**src/rtl/gbsha_ser_pkg.sv**
```systemverilog
// ---------------------------------------------------------------------------
// gbsha_ser_pkg
// Shared types and helpers for the sample serializer slice.
//   ser_state_e : frame FSM states
//   beats()     : number of lane beats needed for one sample (ceiling division)
//   cnt_width() : width of the shared beat/gap down-counter
// ---------------------------------------------------------------------------
package gbsha_ser_pkg;

    typedef enum logic [1:0] {
        IDLE = 2'd0,
        DATA = 2'd1,
        PAR  = 2'd2,
        GAP  = 2'd3
    } ser_state_e;

    function automatic int beats(input int bw_sample, input int bw_lane);
        return (bw_sample + bw_lane - 1) / bw_lane;
    endfunction

    // The counter must hold the larger of BEATS and GAP_CYCLES; never narrower than 1 bit.
    function automatic int cnt_width(input int n_beats, input int gap_cycles);
        int m;
        m = (n_beats > gap_cycles) ? n_beats : gap_cycles;
        return (m < 1) ? 1 : $clog2(m + 1);
    endfunction

endpackage

```
**src/rtl/gbsha_beat_counter.sv**
```systemverilog
// ---------------------------------------------------------------------------
// gbsha_beat_counter
// Loadable down-counter with terminal-count flag, shared by the DATA and GAP
// phases of the serializer.
//   clk        in   clock
//   reset      in   asynchronous, active-high; clears the count
//   load_i     in   load load_val_i (has priority over decrement)
//   load_val_i in   W  value to load
//   dec_i      in   decrement by one (saturates at zero)
//   tc_o       out  count is zero
// ---------------------------------------------------------------------------
module gbsha_beat_counter #(
    parameter int W = 4
) (
    input  logic         clk,
    input  logic         reset,
    input  logic         load_i,
    input  logic [W-1:0] load_val_i,
    input  logic         dec_i,
    output logic         tc_o
);

    logic [W-1:0] cnt_q, cnt_d;

    always_comb begin
        cnt_d = cnt_q;
        if (load_i) begin
            cnt_d = load_val_i;
        end else if (dec_i && (cnt_q != '0)) begin
            cnt_d = cnt_q - W'(1);
        end
    end

    always_ff @(posedge clk or posedge reset) begin
        if (reset) begin
            cnt_q <= '0;
        end else begin
            cnt_q <= cnt_d;
        end
    end

    assign tc_o = (cnt_q == '0);

endmodule

```
**src/rtl/gbsha_sample_serializer.sv**
```systemverilog
// ---------------------------------------------------------------------------
// gbsha_sample_serializer
// Accepts one BW_SAMPLE-wide sample per valid/ready handshake and sends it
// LSB-first on a BW_LANE-wide registered pin lane, with a frame strobe on the
// first beat, followed by GAP_CYCLES idle beats (lane held 0).
//
// Build option: define SER_PARITY_EN to append one even-parity beat
// (lane_out[0] = XOR of the sample, upper lane bits 0) after the data beats.
//
// Ports
//   clk       in   single clock, posedge
//   reset     in   asynchronous, active-high
//   s_data    in   BW_SAMPLE  sample, taken when s_valid && s_ready
//   s_valid   in   source has a sample
//   s_ready   out  high only in IDLE and not in reset
//   lane_out  out  BW_LANE    registered serial lane
//   frame     out  registered, high on beat 0 only
//   busy      out  state != IDLE
//
// state | meaning
// IDLE  | waiting for a sample, lane 0, s_ready high
// DATA  | lane shows data beats 0..BEATS-1
// PAR   | lane shows the even-parity beat (SER_PARITY_EN only)
// GAP   | lane held 0 for GAP_CYCLES beats
// ---------------------------------------------------------------------------
module gbsha_sample_serializer
    import gbsha_ser_pkg::*;
#(
    parameter int BW_SAMPLE  = 8,
    parameter int BW_LANE    = 1,
    parameter int GAP_CYCLES = 1
) (
    input  logic                 clk,
    input  logic                 reset,
    input  logic [BW_SAMPLE-1:0] s_data,
    input  logic                 s_valid,
    output logic                 s_ready,
    output logic [BW_LANE-1:0]   lane_out,
    output logic                 frame,
    output logic                 busy
);

    localparam int BEATS = beats(BW_SAMPLE, BW_LANE);
    localparam int PW    = BEATS * BW_LANE;
    localparam int CW    = cnt_width(BEATS, GAP_CYCLES);

    localparam logic [CW-1:0] LOAD_DATA = CW'(BEATS - 1);
    localparam logic [CW-1:0] LOAD_GAP  = CW'((GAP_CYCLES > 0) ? GAP_CYCLES - 1 : 0);

    ser_state_e         state_q, state_d;
    logic [PW-1:0]      shift_q, shift_d;
    logic [BW_LANE-1:0] lane_q, lane_d;
    logic               frame_q, frame_d;
    logic [PW-1:0]      pad_w;

    logic               cnt_load;
    logic [CW-1:0]      cnt_val;
    logic               cnt_dec;
    logic               cnt_tc;

`ifdef SER_PARITY_EN
    logic               parity_q;
`endif

    // Sample zero-padded at the MSB end so the last beat is always full width.
    always_comb begin
        pad_w                = '0;
        pad_w[BW_SAMPLE-1:0] = s_data;
    end

    gbsha_beat_counter #(
        .W (CW)
    ) u_beat_counter (
        .clk        (clk),
        .reset      (reset),
        .load_i     (cnt_load),
        .load_val_i (cnt_val),
        .dec_i      (cnt_dec),
        .tc_o       (cnt_tc)
    );

    // State register
    always_ff @(posedge clk or posedge reset) begin
        if (reset) begin
            state_q <= IDLE;
        end else begin
            state_q <= state_d;
        end
    end

    // Next-state logic
    always_comb begin
        state_d = state_q;
        case (state_q)
            IDLE: begin
                if (s_valid) state_d = DATA;
            end
            DATA: begin
                if (cnt_tc) begin
`ifdef SER_PARITY_EN
                    state_d = PAR;
`else
                    state_d = (GAP_CYCLES > 0) ? GAP : IDLE;
`endif
                end
            end
            PAR: begin
                state_d = (GAP_CYCLES > 0) ? GAP : IDLE;
            end
            GAP: begin
                if (cnt_tc) state_d = IDLE;
            end
            default: state_d = IDLE;
        endcase
    end

    // Output / datapath logic. lane and frame are computed one cycle ahead and
    // registered, so the value shown during a state is set on the edge entering it.
    always_comb begin
        shift_d  = shift_q;
        lane_d   = '0;
        frame_d  = 1'b0;
        cnt_load = 1'b0;
        cnt_val  = LOAD_DATA;
        cnt_dec  = 1'b0;
        case (state_q)
            IDLE: begin
                if (s_valid) begin
                    lane_d   = pad_w[BW_LANE-1:0];
                    shift_d  = pad_w >> BW_LANE;
                    frame_d  = 1'b1;
                    cnt_load = 1'b1;
                    cnt_val  = LOAD_DATA;
                end
            end
            DATA: begin
                if (cnt_tc) begin
`ifdef SER_PARITY_EN
                    lane_d[0] = parity_q;
`endif
                    cnt_load = 1'b1;
                    cnt_val  = LOAD_GAP;
                end else begin
                    lane_d  = shift_q[BW_LANE-1:0];
                    shift_d = shift_q >> BW_LANE;
                    cnt_dec = 1'b1;
                end
            end
            PAR: begin
                cnt_load = 1'b1;
                cnt_val  = LOAD_GAP;
            end
            GAP: begin
                cnt_dec = 1'b1;
            end
            default: ;
        endcase
    end

    always_ff @(posedge clk or posedge reset) begin
        if (reset) begin
            shift_q <= '0;
            lane_q  <= '0;
            frame_q <= 1'b0;
        end else begin
            shift_q <= shift_d;
            lane_q  <= lane_d;
            frame_q <= frame_d;
        end
    end

`ifdef SER_PARITY_EN
    // Parity is taken from the sample at capture; the shift register loses bits as it drains.
    always_ff @(posedge clk or posedge reset) begin
        if (reset) begin
            parity_q <= 1'b0;
        end else if ((state_q == IDLE) && s_valid) begin
            parity_q <= ^s_data;
        end
    end
`endif

    // reset gates s_ready directly: the state flop already reads IDLE while reset is high.
    assign s_ready  = (state_q == IDLE) && !reset;
    assign busy     = (state_q != IDLE);
    assign lane_out = lane_q;
    assign frame    = frame_q;

endmodule

```
**config.mk**
```make
export PLATFORM = asap7
export DESIGN_NAME = gbsha_sample_serializer
export DESIGN_NICKNAME = d
export VERILOG_FILES = /design/src/rtl/gbsha_ser_pkg.sv /design/src/rtl/gbsha_beat_counter.sv /design/src/rtl/gbsha_sample_serializer.sv
export SDC_FILE = /design/constraint.sdc
export NUM_CORES = 1
export LEC_CHECK = 0
export BUFFER_PORTS_ARGS = -buffer_cell BUFx2_ASAP7_75t_R
export CAP_MARGIN = 20
export CORE_MARGIN = 2.5
export CORE_UTILIZATION = 45
export CORNER = TC
export DETAILED_ROUTE_END_ITERATION = 8
export PLACE_DENSITY_LB_ADDON = 0.08
export SETUP_SLACK_MARGIN = 40.0
export SLEW_MARGIN = 30
export SYNTH_ARGS = -nofsm -noshare
export SYNTH_HDL_FRONTEND = slang
export SYNTH_SLANG_ARGS = --single-unit
```
**constraint.sdc**
```tcl
# times in ps, capacitances in fF
create_clock -name clk -period 260 [get_ports clk]
set_input_delay 52 -clock clk [delete_from_list [all_inputs] [get_ports clk]]
set_output_delay 52 -clock clk [all_outputs]
set_load 0.5 [all_outputs]
```
== Word-level counts from Yosys, hierarchy flattened ==
Cells that the tools add are included.

* Register bits: 16
* Logic and storage cells: 44

* Add/subtract/negate cells: 1
* Equality and inequality tests: 7
* Muxes and demuxes: 20
* Reductions and logical operators: 11

{| class="wikitable"
|+ Operators by type and width
! cell !! count
|-
| 8-bit 2-to-1 mux || 2
|-
| 8-bit case mux with 2 select lines || 1
|-
| 4-bit 2-to-1 mux || 2
|-
| 2-bit inequality test (second input constant) || 4
|-
| 2-bit case mux with 4 select lines || 1
|-
| 1-bit 2-to-1 mux || 6
|-
| 2-bit 2-to-1 mux || 3
|-
| 3-bit case mux with 2 select lines || 1
|-
| 3-bit AND reduction || 2
|-
| 2-bit nonzero test || 3
|-
| 2-bit == test (second input constant) || 2
|-
| 4-bit zero test || 1
|-
| 1-bit case mux with 2 select lines || 2
|-
| 4-bit nonzero test || 1
|-
| 4-bit by 1-bit subtractor with 4-bit output (second input constant) || 1
|-
| 3-bit 2-to-1 mux || 1
|-
| 1-bit case mux with 3 select lines || 1
|-
| 2-bit by 1-bit == test with 1-bit output (second input constant) || 1
|-
| 1-bit logical AND || 2
|-
| 2-bit zero test || 1
|-
| 1-bit zero test || 1
|}

== Depth between registers and ports, before layout ==
* Word-level depth: 6
* Depth in mapped cells: 5

== Cells and area by module ==
From an unflattened synthesis, not the netlist that was laid out.

* Cell total of the unflattened synthesis: 98
* Area total of the unflattened synthesis: 13.341 µm²

{| class="wikitable"
|+ By module, submodules not included
! module !! times used !! cells an instance !! area each (µm²) !! sequential area each (µm²)
|-
| gbsha_sample_serializer || 1 || 71 || 9.564 || 4.170
|-
| gbsha_beat_counter || 1 || 27 || 3.776 || 1.516
|}

== Least setup slack after synthesis ==
OpenSTA, ideal clock, no wires.

* Kind: reg2reg
* Start: register u_beat_counter.cnt_q[0]
* End: register shift_q[0]
* Library setup time: 28.5 ps
* Arrival: 177.9 ps
* Path slack: 53.6 ps
* Stages on the path, launching flop included: 4
* Path buffers: 0
* Cells stage by stage: DFFASRHQNx1 -> AND4x2 -> NOR3x2 -> AOI221x1

* Word-level cells in the longest chain between the ends: 3

{| class="wikitable"
|+ RTL lines
! what !! RTL line !! text
|-
| from (decl) || gbsha_beat_counter.sv:23 || <nowiki>logic [W-1:0] cnt_q, cnt_d;</nowiki>
|-
| from (signal assigned) || gbsha_beat_counter.sv:38 || <nowiki>cnt_q <= cnt_d;</nowiki>
|-
| 4-bit zero test || gbsha_beat_counter.sv:42 || <nowiki>assign tc_o = (cnt_q == '0);</nowiki>
|-
| 2-bit inequality test (no line) || - ||
|-
| 3-bit AND reduction (no line) || - ||
|-
| to (signal assigned) || gbsha_sample_serializer.sv:166 || <nowiki>shift_q <= shift_d;</nowiki>
|-
| to (decl) || gbsha_sample_serializer.sv:51 || <nowiki>logic [PW-1:0] shift_q, shift_d;</nowiki>
|}

No other way between the ends.
A chain may end at the register's enable or synchronous reset.

== Worst setup path in the final report ==
* Start: register state_q[1]
* End: output s_ready

* Word-level cells in the longest chain between the ends: 2

{| class="wikitable"
|+ RTL lines
! what !! RTL line !! text
|-
| from (decl) || gbsha_sample_serializer.sv:50 || <nowiki>ser_state_e state_q, state_d;</nowiki>
|-
| from (signal assigned) || gbsha_sample_serializer.sv:87 || <nowiki>state_q <= state_d;</nowiki>
|-
| 2-bit zero test || gbsha_sample_serializer.sv:184 || <nowiki>assign s_ready = (state_q == IDLE) && !reset;</nowiki>
|-
| 1-bit logical AND || gbsha_sample_serializer.sv:184 ||
|-
| to (decl) || gbsha_sample_serializer.sv:37 || <nowiki>output logic s_ready,</nowiki>
|}

No other way between the ends.

==> results_dict.tcl <==
set metrics [dict create \
    avgSynthCellArea_um2 0.171 \
    drive_above_1_share 0.362 \
    fin_crit_sh 0.882 \
    hp-class "input pin to register" \
    tns_ps 0 \
    clock_latency_ps 44 \
    timing.max_cap.violations 0 \
    clk_pin_slew_ps 28 \
    antenna_left 0 \
    cp.required_ps 208 \
    synth_compound_area_frac 0.235 \
    p_per_area_nw_per_um2 23000 \
    drt_iter0_markers 1 \
    synthTopCellsByArea "DFFASRHQNx1 (50%), AOI221x1 (11%), NOR2x1 (6.9%)" \
    hold_violations 0 \
    clkSinkCount 15 \
    layout_min_cycle_time_ps 229 \
    crit_slowest_cell "DFFASRHQNx1" \
    synthFlopType "DFFASRHQNx1" \
    worst_slew_pin_slew_ps 57.7 \
    io_buffers 14 \
    drc_errors 0 \
    ioPinCount 15 \
    dp_cells 132 \
    path_class "register to output port" \
    synth_comb_area_leader "compound AO/OA/AOI/OAI gates" \
    synth-seq-cells 15 \
    globalplace.congestion 0.473 \
    syn_area_um2 11.5 \
    synthXorXnorAreaFrac 0 \
    cts_inserted_buffers 3 \
    syn_inst 67 \
    crit_arrival_ps 177 \
    outcome "finished, final reports clean" \
    area.growth.synth_to_final_pct 32.4 \
    hold_buffers 0 \
    maxSlewViolCount 0 \
    clock-root-buffer "BUFx2" \
    initial_utilization 0.503 \
    fin_nets 117 \
    post-dp-hpwl_um 169 \
    m3_length_um 106 \
    max-clock-path-buffers 2 \
    htreeDepth 1 \
    ys_warn_count 1 \
    setup_viol 0 \
    drtPass1Iterations 2 \
    row_count 17 \
    leakage_uw 0.00969 \
    rsz0062_at_grt "true" \
    synthTopCellsByCount "DFFASRHQNx1 (15), NOR2x1 (9), INVx1 (8), AOI221x1 (6)" \
    start_kind "register" \
    via_per_inst 5.70 \
    drt-m2-wl_um 85 \
    max_slew_margin 0.820 \
    first_global_vias 751 \
    cpMostUsedCell "AND2x4" \
    crit_buf_inv 1 \
    skew_ps 3.32 \
    regArea_um2 5.69 \
    crit_family "flip-flops" \
    synth.most_common_cell "DFFASRHQNx1" \
    multi_input_area_um2 5.25 \
    vdd_ir_drop_max_mv 8.31 \
    synth_cell_types 24 \
    grt-ovfl-total 0 \
    ff2ff_setup_slack_ps 47 \
    vias 792 \
    yosysTopAreaCellShare 0.496 \
    worstPathCellList "AND2x4 -> AND2x4 -> BUFx6f" \
    diodes 0 \
    core_area_um2 22.8 \
    synth_simple_gate_area_frac 0.212 \
    end_kind "output port" \
    grt_max_degree 16 \
    die-height_um 10.0 \
    cts_tree "built" \
    cp_max_fo 5 \
    ys_seq_area_frac 0.496 \
    die-area_um2 101 \
    final_util 0.666 \
    wl_m4_um 24 \
    track_usage 0.0282 \
    max_stage_delay_ps 68 \
    die_w_um 10.0 \
    grt_first_pass_wirelength_um 361 \
    async_flop_share 1.00 \
    avgRoutedWirePerCell_um 1.61 \
    routed_wl_um 224 \
    fin_cells 139 \
    n_fill_cell 113 \
    synth-adder-area-share 0 \
    fmaxAchievable_mhz 4360 \
    yosysTopAreaCell "DFFASRHQNx1" \
]
-- state kept, by name (all words and copies together), names as in the netlist --
name and count:
frame 1, lane_out 1, shift_q 7, state_q 2, u_beat_counter.cnt_q 4
-- worst paths after layout --
path,from,to,cells after the start
max,state_q[1],s_ready,3
min,s_data[2],shift_q[1],3
max reg2reg,state_q[0],shift_q[4],4
min reg2reg,shift_q[0],shift_q[0],1
max in group asynchronous,reset,shift_q[5],3
min in group asynchronous,reset,u_beat_counter.cnt_q[1],3
-- worst reg2reg max path: stages (launching register included) --
cell	delay, ps
DFFASRHQNx1	68
BUFx3	33
NAND3x2	34
OA31x2	51
AOI221x1	24
-- report_power, final --
part | total [uW] | internal (uW) | switching, uW
combinational | 174 | 80.7 | 93.3
clock | 51.1 | 27.9 | 23.1
sequential | 125 | 105 | 20.0
total | 350 | 214 | 136
-- area by class of cell --
class | instances | area share
timing repair buffer | 21 | 0.112
inverter | 10 | 0.0317
clock buffer | 4 | 0.0278
sequential | 15 | 0.374
tie | 15 | 0.0432
multi-input combinational | 40 | 0.345
tap | 34 | 0.0653
-- stage by stage --
stage          hold slack (ps)  total power [uW]  setup WS [ps]  cell area, um2
6_report                  26.5               350           30.6            15.2
5_1_grt                   24.4               361           25.0            15.2
4_1_cts                   25.9               349           28.9            15.2
3_5_place_dp              62.4               286           35.7            14.3
3_3_place_gp              62.5               285           38.8            14.3
2_1_floorplan             59.3               258           53.6            12.1
-- metal layers --
layer | vias up | GRT usage | share of wire
M7 | - | 0 | 0
M6 | 0 | 0 | 0
M5 | 0 | 0.00815 | 0.031
M4 | 12 | 0.0145 | 0.11
M3 | 53 | 0.0536 | 0.47
M2 | 432 | 0.0608 | 0.38
M1 | 295 | - | -
-- cell families (layout without fill, tap and decap cells) --
kind of cell / Yosys count / count (layout)
AND/OR/NAND/NOR: 22 / 22
buffers and inverters: 11 / 35
other: 1 / 15
flip-flops: 15 / 15
AO/OA/AOI/OAI: 18 / 18
-- layout by cell type, fill, tap and decap left out, types with 3 or more instances in the layout --
| master | synthesis | final |
|---|---|---|
| BUFx2 | 0 | 16 |
| NOR2x1 | 9 | 9 |
| AOI221x1 | 6 | 6 |
| AO32x1 | 3 | 3 |
| TIEHIx1 | 1 | 15 |
| BUFx3 | 0 | 7 |
| DFFASRHQNx1 | 15 | 15 |
| INVx1 | 8 | 8 |
-- timing repair --
action | in CTS | in global routing
resized for setup | 5 | 0
setup buffers | 3 | 0
setup endpoints to repair | 8 | 3
pin swaps | 1 | 1
No activity file was read; power rests on OpenSTA's default activity.
